[config.mk]
export PLATFORM = ihp-sg13g2
export DESIGN_NAME = tangle_alu_seq_flat
export DESIGN_NICKNAME = d
export VERILOG_FILES = /design/src/rtl/tangle_alu_pkg.sv /design/src/rtl/tangle_alu_seq_if.sv /design/src/rtl/tangle_alu_seq_shifter.sv /design/src/rtl/tangle_alu_seq.sv /design/src/flat_wrapper.sv
export SDC_FILE = /design/constraint.sdc
export NUM_CORES = 1
export LEC_CHECK = 0
export BUFFER_PORTS_ARGS = -buffer_cell sg13g2_buf_1
export CAP_MARGIN = 20
export CORE_ASPECT_RATIO = 0.7
export CORE_MARGIN = 22
export CORE_UTILIZATION = 49
export CTS_CLUSTER_DIAMETER = 30
export CTS_CLUSTER_SIZE = 6
export DETAILED_ROUTE_END_ITERATION = 6
export GPL_ROUTABILITY_DRIVEN = 0
export PLACE_DENSITY = 0.64
export SLEW_MARGIN = 20
export SYNTH_ARGS = -nofsm -noshare
export SYNTH_HDL_FRONTEND = slang
export SYNTH_HIERARCHICAL = 1
export SYNTH_SLANG_ARGS = --single-unit
[constraint.sdc]
create_clock -name clk_i -period 2.55 [get_ports clk_i]
set_clock_uncertainty 0.1 [all_clocks]
set_input_delay 0.3825 -clock clk_i [delete_from_list [all_inputs] [get_ports clk_i]]
set_output_delay 0.3825 -clock clk_i [all_outputs]
set_load 0.01 [all_outputs]
[src/rtl/tangle_alu_pkg.sv]
// rtl/tangle_alu_pkg.sv - opcodes, FSM states and helpers shared by the Tangle ALU
package tangle_alu_pkg;

  localparam logic [3:0] OP_OR    = 4'd0;
  localparam logic [3:0] OP_AND   = 4'd1;
  localparam logic [3:0] OP_XOR   = 4'd2;
  localparam logic [3:0] OP_NOT   = 4'd3;
  localparam logic [3:0] OP_NEG   = 4'd4;
  localparam logic [3:0] OP_ADD   = 4'd5;
  localparam logic [3:0] OP_SUB   = 4'd6;
  localparam logic [3:0] OP_CMP   = 4'd7;
  localparam logic [3:0] OP_MOV   = 4'd8;
  localparam logic [3:0] OP_MOVHI = 4'd9;
  localparam logic [3:0] OP_MOVLO = 4'd10;
  localparam logic [3:0] OP_SLL   = 4'd11;
  localparam logic [3:0] OP_SLR   = 4'd12;
  localparam logic [3:0] OP_SRA   = 4'd13;
  localparam logic [3:0] OP_ROL   = 4'd14;
  localparam logic [3:0] OP_MUL   = 4'd15;

  typedef enum logic {
    S_IDLE = 1'b0,
    S_RUN  = 1'b1
  } state_e;

  // True for op classes that may iterate; shifts by zero still retire in one cycle.
  function automatic logic is_multicycle(input logic [3:0] op);
    return op inside {OP_SLL, OP_SLR, OP_SRA, OP_ROL, OP_MUL};
  endfunction

endpackage

[src/rtl/tangle_alu_seq_if.sv]
// rtl/tangle_alu_seq_if.sv - issue/retire bundle between control unit and ALU
interface tangle_alu_seq_if #(
  parameter int WIDTH = 16
);
  logic             start_i;
  logic [3:0]       op_i;
  logic [WIDTH-1:0] data1_i;
  logic [WIDTH-1:0] data2_i;
  logic [WIDTH-1:0] result_o;
  logic             zf_o;
  logic             sf_o;
  logic             cf_o;
  logic             of_o;
  logic             busy_o;
  logic             done_o;

  modport master (
    output start_i, op_i, data1_i, data2_i,
    input  result_o, zf_o, sf_o, cf_o, of_o, busy_o, done_o
  );

  modport slave (
    input  start_i, op_i, data1_i, data2_i,
    output result_o, zf_o, sf_o, cf_o, of_o, busy_o, done_o
  );
endinterface

[src/rtl/tangle_alu_seq_shifter.sv]
// rtl/tangle_alu_seq_shifter.sv - iterative shift/rotate engine, also holds the MUL multiplier
module tangle_alu_seq_shifter
  import tangle_alu_pkg::*;
#(
  parameter int WIDTH   = 16,
  parameter int STEP    = 4,
  parameter int SHAMT_W = $clog2(WIDTH)
) (
  input  logic               clk_i,
  input  logic               rst_i,
  input  logic               load_i,
  input  logic               step_i,
  input  logic [3:0]         op_i,
  input  logic [WIDTH-1:0]   data_i,
  input  logic [SHAMT_W-1:0] shamt_i,
  input  logic               fill_i,
  output logic               lsb_o,
  output logic [WIDTH-1:0]   data_nxt_o,
  output logic               cf_nxt_o,
  output logic               last_o
);
  localparam logic [SHAMT_W:0] STEP_R  = (SHAMT_W+1)'(STEP);
  localparam logic [SHAMT_W:0] ONE_R   = (SHAMT_W+1)'(1);
  localparam logic [SHAMT_W:0] WIDTH_R = (SHAMT_W+1)'(WIDTH);

  logic [WIDTH-1:0] data_q, data_d;
  logic [SHAMT_W:0] rem_q, rem_d, amt;
  logic [3:0]       op_q;
  logic             big;
  logic             cf_d;

  // MUL always walks one multiplier bit per cycle.
  assign big    = (op_q != OP_MUL) && (rem_q >= STEP_R);
  assign amt    = big ? STEP_R : ONE_R;
  assign rem_d  = rem_q - amt;
  assign last_o = (rem_d == '0);

  always_comb begin
    data_d = data_q;
    cf_d   = 1'b0;
    case (op_q)
      OP_SLL: begin
        if (big) begin
          data_d = {data_q[WIDTH-STEP-1:0], {STEP{1'b0}}};
          cf_d   = data_q[WIDTH-STEP];
        end else begin
          data_d = {data_q[WIDTH-2:0], 1'b0};
          cf_d   = data_q[WIDTH-1];
        end
      end
      OP_SLR: begin
        if (big) begin
          data_d = {{STEP{1'b0}}, data_q[WIDTH-1:STEP]};
          cf_d   = data_q[STEP-1];
        end else begin
          data_d = {1'b0, data_q[WIDTH-1:1]};
          cf_d   = data_q[0];
        end
      end
      OP_SRA: begin
        if (big) begin
          data_d = {{STEP{data_q[WIDTH-1]}}, data_q[WIDTH-1:STEP]};
          cf_d   = data_q[STEP-1];
        end else begin
          data_d = {data_q[WIDTH-1], data_q[WIDTH-1:1]};
          cf_d   = data_q[0];
        end
      end
      OP_ROL: begin
        if (big) begin
          data_d = {data_q[WIDTH-STEP-1:0], data_q[WIDTH-1:WIDTH-STEP]};
          cf_d   = data_q[WIDTH-STEP];
        end else begin
          data_d = {data_q[WIDTH-2:0], data_q[WIDTH-1]};
          cf_d   = data_q[WIDTH-1];
        end
      end
      OP_MUL: data_d = {fill_i, data_q[WIDTH-1:1]};
      default: ;
    endcase
  end

  always_ff @(posedge clk_i) begin
    if (rst_i) begin
      data_q <= '0;
      rem_q  <= '0;
      op_q   <= OP_OR;
    end else if (load_i) begin
      data_q <= data_i;
      rem_q  <= (op_i == OP_MUL) ? WIDTH_R : {1'b0, shamt_i};
      op_q   <= op_i;
    end else if (step_i) begin
      data_q <= data_d;
      rem_q  <= rem_d;
    end
  end

  assign lsb_o      = data_q[0];
  assign data_nxt_o = data_d;
  assign cf_nxt_o   = cf_d;
endmodule

[src/rtl/tangle_alu_seq.sv]
// rtl/tangle_alu_seq.sv - handshaked Tangle ALU with iterative shifter and shift-add multiply
module tangle_alu_seq
  import tangle_alu_pkg::*;
#(
  parameter int WIDTH   = 16,
  parameter int STEP    = 4,
  parameter int SHAMT_W = $clog2(WIDTH)
) (
  input  logic            clk_i,
  input  logic            rst_i,
  tangle_alu_seq_if.slave bus
);
  state_e             state_q, state_d;
  logic [3:0]         op_q, op_d;
  logic [WIDTH-1:0]   a_q, a_d, hi_q, hi_d, result_q, result_d;
  logic               zf_q, zf_d, sf_q, sf_d, cf_q, cf_d, of_q, of_d, done_q, done_d;
  logic [WIDTH-1:0]   opa, opb, sh_in, sh_nxt;
  logic [SHAMT_W-1:0] shamt;
  logic [WIDTH:0]     wide, mul_sum;
  logic               issue, multi, sh_lsb, sh_cf, sh_last;

  assign opa   = bus.data1_i;
  assign opb   = bus.data2_i;
  assign shamt = opb[SHAMT_W-1:0];
  assign issue = bus.start_i && (state_q == S_IDLE);
  assign multi = is_multicycle(bus.op_i) && ((bus.op_i == OP_MUL) || (shamt != '0));
  // MUL keeps the multiplier in the shifter; the product's high half lives in hi_q.
  assign sh_in   = (bus.op_i == OP_MUL) ? opb : opa;
  assign mul_sum = {1'b0, hi_q} + (sh_lsb ? {1'b0, a_q} : '0);

  tangle_alu_seq_shifter #(
    .WIDTH   (WIDTH),
    .STEP    (STEP),
    .SHAMT_W (SHAMT_W)
  ) u_shifter (
    .clk_i      (clk_i),
    .rst_i      (rst_i),
    .load_i     (issue && multi),
    .step_i     (state_q == S_RUN),
    .op_i       (bus.op_i),
    .data_i     (sh_in),
    .shamt_i    (shamt),
    .fill_i     (mul_sum[0]),
    .lsb_o      (sh_lsb),
    .data_nxt_o (sh_nxt),
    .cf_nxt_o   (sh_cf),
    .last_o     (sh_last)
  );

  always_comb begin
    state_d  = state_q;
    op_d     = op_q;
    a_d      = a_q;
    hi_d     = hi_q;
    result_d = result_q;
    zf_d     = zf_q;
    sf_d     = sf_q;
    cf_d     = cf_q;
    of_d     = of_q;
    done_d   = 1'b0;
    wide     = '0;
    case (state_q)
      S_IDLE: begin
        if (issue && multi) begin
          state_d = S_RUN;
          op_d    = bus.op_i;
          a_d     = opa;
          hi_d    = '0;
        end else if (issue) begin
          done_d = 1'b1;
          case (bus.op_i)
            OP_OR, OP_AND, OP_XOR, OP_SLL, OP_SLR, OP_SRA, OP_ROL: begin
              if (bus.op_i == OP_OR)       result_d = opa | opb;
              else if (bus.op_i == OP_AND) result_d = opa & opb;
              else if (bus.op_i == OP_XOR) result_d = opa ^ opb;
              else                         result_d = opa;
              zf_d = (result_d == '0);
              sf_d = result_d[WIDTH-1];
              cf_d = 1'b0;
              of_d = 1'b0;
            end
            OP_ADD, OP_SUB, OP_CMP: begin
              if (bus.op_i == OP_ADD) begin
                wide = {1'b0, opa} + {1'b0, opb};
                of_d = (opa[WIDTH-1] == opb[WIDTH-1]) && (wide[WIDTH-1] != opa[WIDTH-1]);
              end else begin
                wide = {1'b0, opa} - {1'b0, opb};
                of_d = (opa[WIDTH-1] != opb[WIDTH-1]) && (wide[WIDTH-1] != opa[WIDTH-1]);
              end
              if (bus.op_i != OP_CMP) result_d = wide[WIDTH-1:0];
              cf_d = wide[WIDTH];
              zf_d = (wide[WIDTH-1:0] == '0);
              sf_d = wide[WIDTH-1];
            end
            OP_NOT:   result_d = ~opa;
            OP_NEG:   result_d = '0 - opa;
            OP_MOV:   result_d = opb;
            OP_MOVHI: result_d = {opb[7:0], {(WIDTH-8){1'b0}}};
            OP_MOVLO: result_d = opa | opb;
            default: ;
          endcase
        end
      end
      S_RUN: begin
        if (op_q == OP_MUL) hi_d = mul_sum[WIDTH:1];
        if (sh_last) begin
          state_d  = S_IDLE;
          done_d   = 1'b1;
          result_d = sh_nxt;
          zf_d     = (sh_nxt == '0);
          sf_d     = sh_nxt[WIDTH-1];
          if (op_q == OP_MUL) begin
            cf_d = (mul_sum[WIDTH:1] != '0);
            of_d = cf_d;
          end else begin
            cf_d = sh_cf;
            of_d = 1'b0;
          end
        end
      end
      default: state_d = S_IDLE;
    endcase
  end

  always_ff @(posedge clk_i) begin
    if (rst_i) begin
      state_q  <= S_IDLE;
      op_q     <= OP_OR;
      a_q      <= '0;
      hi_q     <= '0;
      result_q <= '0;
      zf_q     <= 1'b0;
      sf_q     <= 1'b0;
      cf_q     <= 1'b0;
      of_q     <= 1'b0;
      done_q   <= 1'b0;
    end else begin
      state_q  <= state_d;
      op_q     <= op_d;
      a_q      <= a_d;
      hi_q     <= hi_d;
      result_q <= result_d;
      zf_q     <= zf_d;
      sf_q     <= sf_d;
      cf_q     <= cf_d;
      of_q     <= of_d;
      done_q   <= done_d;
    end
  end

  assign bus.result_o = result_q;
  assign bus.zf_o     = zf_q;
  assign bus.sf_o     = sf_q;
  assign bus.cf_o     = cf_q;
  assign bus.of_o     = of_q;
  assign bus.busy_o   = (state_q == S_RUN);
  assign bus.done_o   = done_q;
endmodule

[src/flat_wrapper.sv]
// flat-port wrapper written by rule: the top's interface ports become plain ports
module tangle_alu_seq_flat import tangle_alu_pkg::*;
#(
  parameter int WIDTH   = 16,
  parameter int STEP    = 4,
  parameter int SHAMT_W = $clog2(WIDTH)
)
  (clk_i, rst_i, bus_start_i, bus_op_i, bus_data1_i, bus_data2_i, bus_result_o, bus_zf_o, bus_sf_o, bus_cf_o, bus_of_o, bus_busy_o, bus_done_o);
  tangle_alu_seq_if #(.WIDTH(WIDTH)) bus_i ();
  input  logic clk_i;
  input  logic rst_i;
  input wire logic [$bits(bus_i.start_i)-1:0] bus_start_i;
  input wire logic [$bits(bus_i.op_i)-1:0] bus_op_i;
  input wire logic [$bits(bus_i.data1_i)-1:0] bus_data1_i;
  input wire logic [$bits(bus_i.data2_i)-1:0] bus_data2_i;
  output wire logic [$bits(bus_i.result_o)-1:0] bus_result_o;
  output wire logic [$bits(bus_i.zf_o)-1:0] bus_zf_o;
  output wire logic [$bits(bus_i.sf_o)-1:0] bus_sf_o;
  output wire logic [$bits(bus_i.cf_o)-1:0] bus_cf_o;
  output wire logic [$bits(bus_i.of_o)-1:0] bus_of_o;
  output wire logic [$bits(bus_i.busy_o)-1:0] bus_busy_o;
  output wire logic [$bits(bus_i.done_o)-1:0] bus_done_o;
  assign bus_i.start_i = bus_start_i;
  assign bus_i.op_i = bus_op_i;
  assign bus_i.data1_i = bus_data1_i;
  assign bus_i.data2_i = bus_data2_i;
  assign bus_result_o = bus_i.result_o;
  assign bus_zf_o = bus_i.zf_o;
  assign bus_sf_o = bus_i.sf_o;
  assign bus_cf_o = bus_i.cf_o;
  assign bus_of_o = bus_i.of_o;
  assign bus_busy_o = bus_i.busy_o;
  assign bus_done_o = bus_i.done_o;
  tangle_alu_seq #(.WIDTH(WIDTH), .STEP(STEP), .SHAMT_W(SHAMT_W)) u_core (.clk_i(clk_i), .rst_i(rst_i), .bus(bus_i));
endmodule
==> run_results.csv, run 1 <==
group,metric,value,unit
final_layout,nFillCells,2124,
clock_network,cts_sinks,83,
pwr,p_leak,1000,nW
floorplan,start_util,0.503,
critical_path,regToRegSetupSlack,-0.15,ns
global_route,antenna_found_initial,0,
synth,synthFlopType,"dfrbpq_1",
synth,synth_cell_types,39,
detailed_routing,firstDrtPassIters,5,
critical_path,worstPathArrival,2.75,ns
floorplan,nWellTaps,0,
sta,timing.fmax,0.371,GHz
synth,syn_inst,1492,
sta,slew_violations,0,
sta,max_slew_margin,0.832,
sta,hold_viol,0,
sta,timing.hold.ws,0.192,ns
global_route,grt_max_degree,17,
floorplan,die_w,271,µm
floorplan,fp.dieH,203,µm
final_layout,area_growth,14.1,%
clock_network,hold_buffers,0,
synth,synth_top_area_share,0.230,
sta,rsz0062_at_grt,"true",
synth,yosys.area.top_type,"dfrbpq_1",
sta,fin_crit,2.70,ns
floorplan,rows,41,
synth,synthTopCellsByArea,"dfrbpq_1 (23%), a21oi_1 (8.0%), o21ai_1 (7.8%), nand2_1 (6.7%), a221oi_1 (5.3%)",
critical_path,crit_start,"u_core/hi_q[1]",
sta,worst_pin_slew,0.422,ns
clock_network,cts_max_path_buffers,2,
run,cap_violations,0,
final_layout,diodes,0,
synth,synthSimpleGateAreaFrac,0.325,
place,postPlaceCellArea,19100,µm²
sta,fanout_violations,1,
place,dp_hpwl,39600,µm
synth,ys_ff_latch,83,
pwr,ir_worst_vdd,3520,µV
final_layout,fin_util,0.574,
critical_path,setup.worst_path.class,"flop to flop",
final_layout,regArea,4070,µm²
synth,synth_comb_area_leader,"simple AND/OR/NAND/NOR gates",
final_layout,drive_gt1_frac,0.0392,
detailed_routing,wirelength,49000,µm
clock_network,clock_latency,0.30,ns
final_layout,final_cell_mix,"buf_1 (320), nand2_1 (161), a21oi_1 (154)",
floorplan,die_area,55000,µm²
floorplan,coreArea,35200,µm²
critical_path,cp_max_fo,5,
detailed_routing,viasPerCell,6.60,
detailed_routing,drtAntennaViolNets,0,
sta,fin_crit_sh,1.06,
detailed_routing,drt_first_iter_violations,809,
global_route,grt_pass1_wl,75100,µm
global_route,grt_use_total,0.115,
clock_network,h-tree-depth,4,
pwr,p_total,4.20,mW
clock_network,tritoncts,"done",
floorplan,num_io_pins,61,
status,violations,"fanout limit, setup timing",
final_layout,multiInputGateArea,11800,µm²
synth,synth_area,17700,µm²
detailed_routing,wl_metal4,2830,µm
critical_path,worstPathRequired,2.61,ns
detailed_routing,vias,11794,
global_route,grt_overflow,0,
synth,yosysSeqAreaShare,0.230,
synth,synth-xor-area-share,0.0459,
detailed_routing,drt-wirelength-per-cell,27.4,µm
final_layout,nets,1814,
place,portBuffers,60,
worst_hold_path,hold_path.class,"flop to flop",
final_layout,instances_no_fill,1786,
detailed_routing,drt-metal2-wl,20500,µm
critical_path,r2r_cells,16,
synth,syn_avg_cell_area,11.9,µm²
synth,synth_compound_area_frac,0.259,
sta,finalSetupViolations,2,
critical_path,r2r_end,"u_core/bus.cf_o",
clock_network,cts_buffers,17,
final_layout,final_common_cell,"buf_1",
critical_path,cp-endpoint,"u_core/bus.cf_o",
clock_network,cts_root_buf,"buf_8",
sta,setup_ws,-0.147,ns
global_route,grt_pass1_vias,11555,
critical_path,startpoint_type,"flop",
detailed_routing,drc,0,
clock_network,clk_pin_slew,0.03,ns
place,dp.cells,1733,
synth,synth.mux.area_fraction,0.0340,
detailed_routing,metal3_wirelength,25300,µm
final_layout,final_cell_area,20200,µm²
critical_path,cp-end-kind,"flop",
critical_path,r2r-start,"u_core/hi_q[1]",
pwr,p_per_area,208,nW/µm²
synth,yosysWarnings,5,
status,status,"finished with violations",
## Yosys cell counts, types with 3 or more instances
cell type,instances
nand2_1,163
a21oi_1,156
o21ai_1,153
buf_1,120
nor2_1,117
nand3_1,91
dfrbpq_1,83
a221oi_1,65
inv_1,56
and2_1,51
nor3_1,51
xnor2_1,42
a22oi_1,40
nor2b_1,31
mux2_1,30
a21o_1,29
nand4_1,28
nand2b_1,27
nor4_1,21
buf_4,20
or2_1,16
xor2_1,14
buf_8,13
and3_1,12
and4_1,10
nand3b_1,10
buf_2,9
or3_1,7
or4_1,6
or2_2,5
nand2_2,3
nor2_2,3
## routing by layer
metal | vias up | global-route usage | part of all wire
Metal3 | 517 | 0.217 | 0.52
Metal4 | 31 | 0.00352 | 0.058
Metal2 | 5424 | 0.238 | 0.42
Metal5 | - | 0.00132 | 0.0065
Metal1 | 5822 | - | -
## repair_timing
action                     CTS  global route
gates resized for setup      5            10
setup buffers               18             5
setup endpoints to repair    2             7
pin swaps                   13            17
## how the worst min path moves through the flow
stage,start,end,slack (ns),depth (start not counted)
6_report,u_core/op_q[3],u_core/op_q[3],0.19,2
5_1_grt,u_core/op_q[3],u_core/op_q[3],0.21,2
4_1_cts,u_core/op_q[3],u_core/op_q[3],0.19,2
3_5_place_dp,u_core/op_q[3],u_core/op_q[3],0.18,2
3_3_place_gp,u_core/op_q[3],u_core/op_q[3],0.18,2
2_1_floorplan,u_core/op_q[3],u_core/op_q[3],0.17,2
## report_power, final
| part | switching (mW) | internal [mW] |
|---|---|---|
| combinational | 0.577 | 0.324 |
| sequential | 0.0443 | 1.85 |
| clock | 0.454 | 0.954 |
| total | 1.08 | 3.12 |
## final cells by class
type                    instances  share of cell area
clock buffers                  17              0.0371
clock inverters                13             0.00350
inverters                      57              0.0155
multi-input cells            1188               0.585
flip-flops and latches         83               0.202
tie cells                      83              0.0298
repair buffers                345               0.128
## state kept, by name (all words and copies together) (netlist names)
signal and flops:
u_core/u_shifter/rem_q 5, u_core/bus.of_o 1, u_core/hi_q 16, u_core/bus.cf_o 1, u_core/bus.zf_o 1, u_core/u_shifter/data_q 16, u_core/bus.result_o 16, u_core/bus.done_o 1
u_core/a_q 16, u_core/bus.sf_o 1, u_core/u_shifter/op_q 4, u_core/bus.busy_o 1, u_core/op_q 4
## worst max-delay path, stage by stage (launching register included)
cell	delay, ns
dfrbpq_2	0.19
a22oi_1	0.12
o21ai_1	0.12
buf_1	0.10
a21oi_2	0.08
a221oi_1	0.13
buf_2	0.12
o21ai_1	0.16
buf_2	0.15
nand4_1	0.10
a221oi_1	0.22
nand3_1	0.18
o21ai_1	0.14
nand3_1	0.16
a21o_1	0.14
a221oi_1	0.21
a221oi_1	0.12
## metrics by stage
stage / setup slack [ns] / TNS [ns]
floorplan: 0.187 / 0
finish: -0.147 / -0.289
global route: -0.291 / -0.775
global placement: -0.0474 / -0.170
detailed placement: -0.174 / -0.687
CTS: -0.0640 / -0.120
## cell families after synthesis
kind of cell           count (synthesis)
buffers and inverters                219
other                                  2
AND/OR/NAND/NOR                      655
XOR/XNOR                              56
AO/OA/AOI/OAI                        445
flip-flops                            83
multiplexers                          32
Power figures use the tool's default switching activity.
==> run 2, diff against run 1 <==
- SYNTH_HIERARCHICAL: 1 -> unset
==> run 2 against run 1 <==
Compared with the run above:
- the flow finishes with violations (fanout limit)
- setup slack improved by 0.26 ns
- core utilization shrank 0.23 points
- global-route usage grew 0.51 points
- wire length increased by 5.1%
- sequential power decreased by 3%
- synthesized cell count rose by 2.7%
- clock-buffer cell count unchanged
- fmax grew 11%
- via count is 0.81% higher
- largest cell class unchanged
- hold slack gained 0.0071 ns
- non-clock buffer count shrank 1
- critical path type unchanged
- die area decreased by 0.16%
- highest routed layer unchanged
==> run_results.csv, run 2 <==
group,metric,value,unit
status,status,"finished with violations",
status,violations,"fanout limit",
synth,synth_cell_types,33,
critical_path,worstPathRequired,2.63,ns
final_layout,final_common_cell,"buf_1",
critical_path,worstPathArrival,2.52,ns
synth,synthTopCellsByArea,"dfrbpq_1 (22%), o21ai_1 (8.4%), a21oi_1 (8.3%), nand2_1 (6.7%), buf_1 (6.6%)",
sta,fin_crit,2.44,ns
detailed_routing,wl_metal4,2290,µm
floorplan,die_area,54900,µm²
floorplan,die_w,271,µm
worst_hold_path,hold_path.class,"flop to flop",
detailed_routing,viasPerCell,6.68,
synth,yosysMostFrequentCell,"o21ai_1",
global_route,grtUsagemetal2,0.230,
final_layout,diodes,0,
critical_path,setup.worst_path.class,"flop to flop",
synth,syn_inst,1533,
clock_network,clk_pin_slew,0.03,ns
detailed_routing,metal3_wirelength,27900,µm
sta,worst_pin_slew,0.413,ns
detailed_routing,drt_first_iter_violations,751,
sta,max_slew_margin,0.835,
clock_network,cts_root_buf,"buf_8",
critical_path,regToRegSetupSlack,0.11,ns
synth,ys_ff_latch,79,
clock_network,cts_buffers,17,
clock_network,cts_sinks,79,
synth,synth_area,17700,µm²
clock_network,tritoncts,"done",
critical_path,startpoint_type,"flop",
global_route,grt_pass1_wl,77800,µm
sta,timing.hold.ws,0.199,ns
synth,yosys-top-cells-count,"o21ai_1 (164), nand2_1 (162), a21oi_1 (161), buf_1 (160), nor2_1 (98)",
sta,slew_violations,0,
detailed_routing,vias,11890,
floorplan,rows,41,
pwr,p_per_area,209,nW/µm²
global_route,grt_overflow,0,
floorplan,start_util,0.503,
synth,synthFlopType,"dfrbpq_1",
global_route,antenna_found_initial,0,
floorplan,num_io_pins,61,
global_route,grt_util_metal3,0.238,
global_route,grt_use_total,0.120,
pwr,p_total,4.19,mW
detailed_routing,drc,0,
synth,syn_avg_cell_area,11.5,µm²
clock_network,h-tree-depth,4,
detailed_routing,firstDrtPassIters,5,
detailed_routing,drt-metal2-wl,20500,µm
sta,fanout_violations,1,
final_layout,final_cell_area,20100,µm²
critical_path,cp_max_fo,8,
synth,yosys.area.top_type,"dfrbpq_1",
detailed_routing,drtAntennaViolNets,0,
place,postPlaceCellArea,19200,µm²
detailed_routing,wirelength,51500,µm
place,dp_hpwl,42500,µm
sta,finalSetupViolations,0,
pwr,ir_worst_vdd,2890,µV
global_route,gr-max-usage-layer,"Metal3",
global_route,grt_pass1_vias,11683,
sta,fin_crit_sh,0.957,
floorplan,fp.dieH,203,µm
global_route,grt_max_degree,17,
final_layout,area_growth,13.6,%
floorplan,nWellTaps,0,
sta,timing.fmax,0.410,GHz
place,portBuffers,60,
final_layout,drive_gt1_frac,0.0393,
synth,synth_top_area_share,0.219,
final_layout,nets,1819,
synth,yosysWarnings,1,
sta,hold_viol,0,
global_route,use_metal4,0.00305,
pwr,p_leak,1020,nW
floorplan,coreArea,35100,µm²
detailed_routing,drt-wirelength-per-cell,28.9,µm
synth,yosysSeqAreaShare,0.219,
final_layout,final_cell_mix,"buf_1 (304), o21ai_1 (164), nand2_1 (162)",
clock_network,cts_max_path_buffers,2,
run,cap_violations,0,
clock_network,clock_latency,0.30,ns
critical_path,cp-end-kind,"flop",
run 2: cell types whose count changed after synthesis, sizes merged, moves of 10 or more:
cell,before,now
a22oi,40,56
and2,51,62
buf,162,194
nand3,91,63
nor2,120,99
nor3,52,42
o21ai,153,164
run 2: worst paths after layout:
check	from	endpoint	depth (start not counted)
hold / removal	u_core.a_q[10]	u_core.a_q[10]	2
setup reg to reg	u_core.a_q[2]	u_core.bus.cf_o	12
setup / recovery	u_core.a_q[2]	u_core.bus.cf_o	12
hold reg to reg	u_core.a_q[10]	u_core.a_q[10]	2
run 2: stage by stage:
step                      setup TNS, ns  utilization  worst slack, ns  std cells
final                                 0        0.571            0.111       1779
after global routing         -0.0000506        0.571       -0.0000506       1779
after CTS                             0        0.568        0.0000397       1771
after detailed placement         -0.401        0.547           -0.130       1753
after global placement          -0.0557        0.547          -0.0323       1753
after floorplan                       0            -            0.191       1611
run 2: logic make-up after synthesis:
group | synth area share
DFF | 0.219
AOI/OAI and AO/OA | 0.292
muxes | 0.0267
other | 0.000411
and+or+nand+nor | 0.311
buffers and inverters | 0.106
xor gates and xnor gates | 0.0444
run 2: layer usage:
layer | up-vias | share of wire
Metal5 | - | 0.014
Metal4 | 33 | 0.044
Metal3 | 494 | 0.54
Metal2 | 5480 | 0.40
Metal1 | 5883 | -
run 2: cell type report:
type                       count  area [µm²]
clock buffer                  17         749
clock inverter                 1        5.44
fill                        2084       15000
inverter                      61         332
multi-input combinational   1198       11900
sequential                    79        3870
tie                           79         573
timing repair buffer         344        2590
run 2: timing repair:
action,in CTS,in global routing
setup buffers,0,8
setup endpoints to repair,0,3
hold buffers,0,0
gates resized for setup,0,8
run 2: critical path, cell delays in order (launching register included):
cell      delay [ns]
dfrbpq_1        0.28
or2_1           0.17
and2_1          0.13
nand2_1         0.16
and4_1          0.15
or4_1           0.27
mux2_1          0.19
a221oi_1        0.15
nand4_1         0.26
nor4_2          0.17
o21ai_1         0.14
a221oi_1        0.11
nor2_1          0.06
run 2: power breakdown:
group	switching [mW]	total (mW)	internal, mW
clock network	0.413	1.35	0.940
logic	0.640	1.01	0.366
registers	0.0513	1.83	1.78
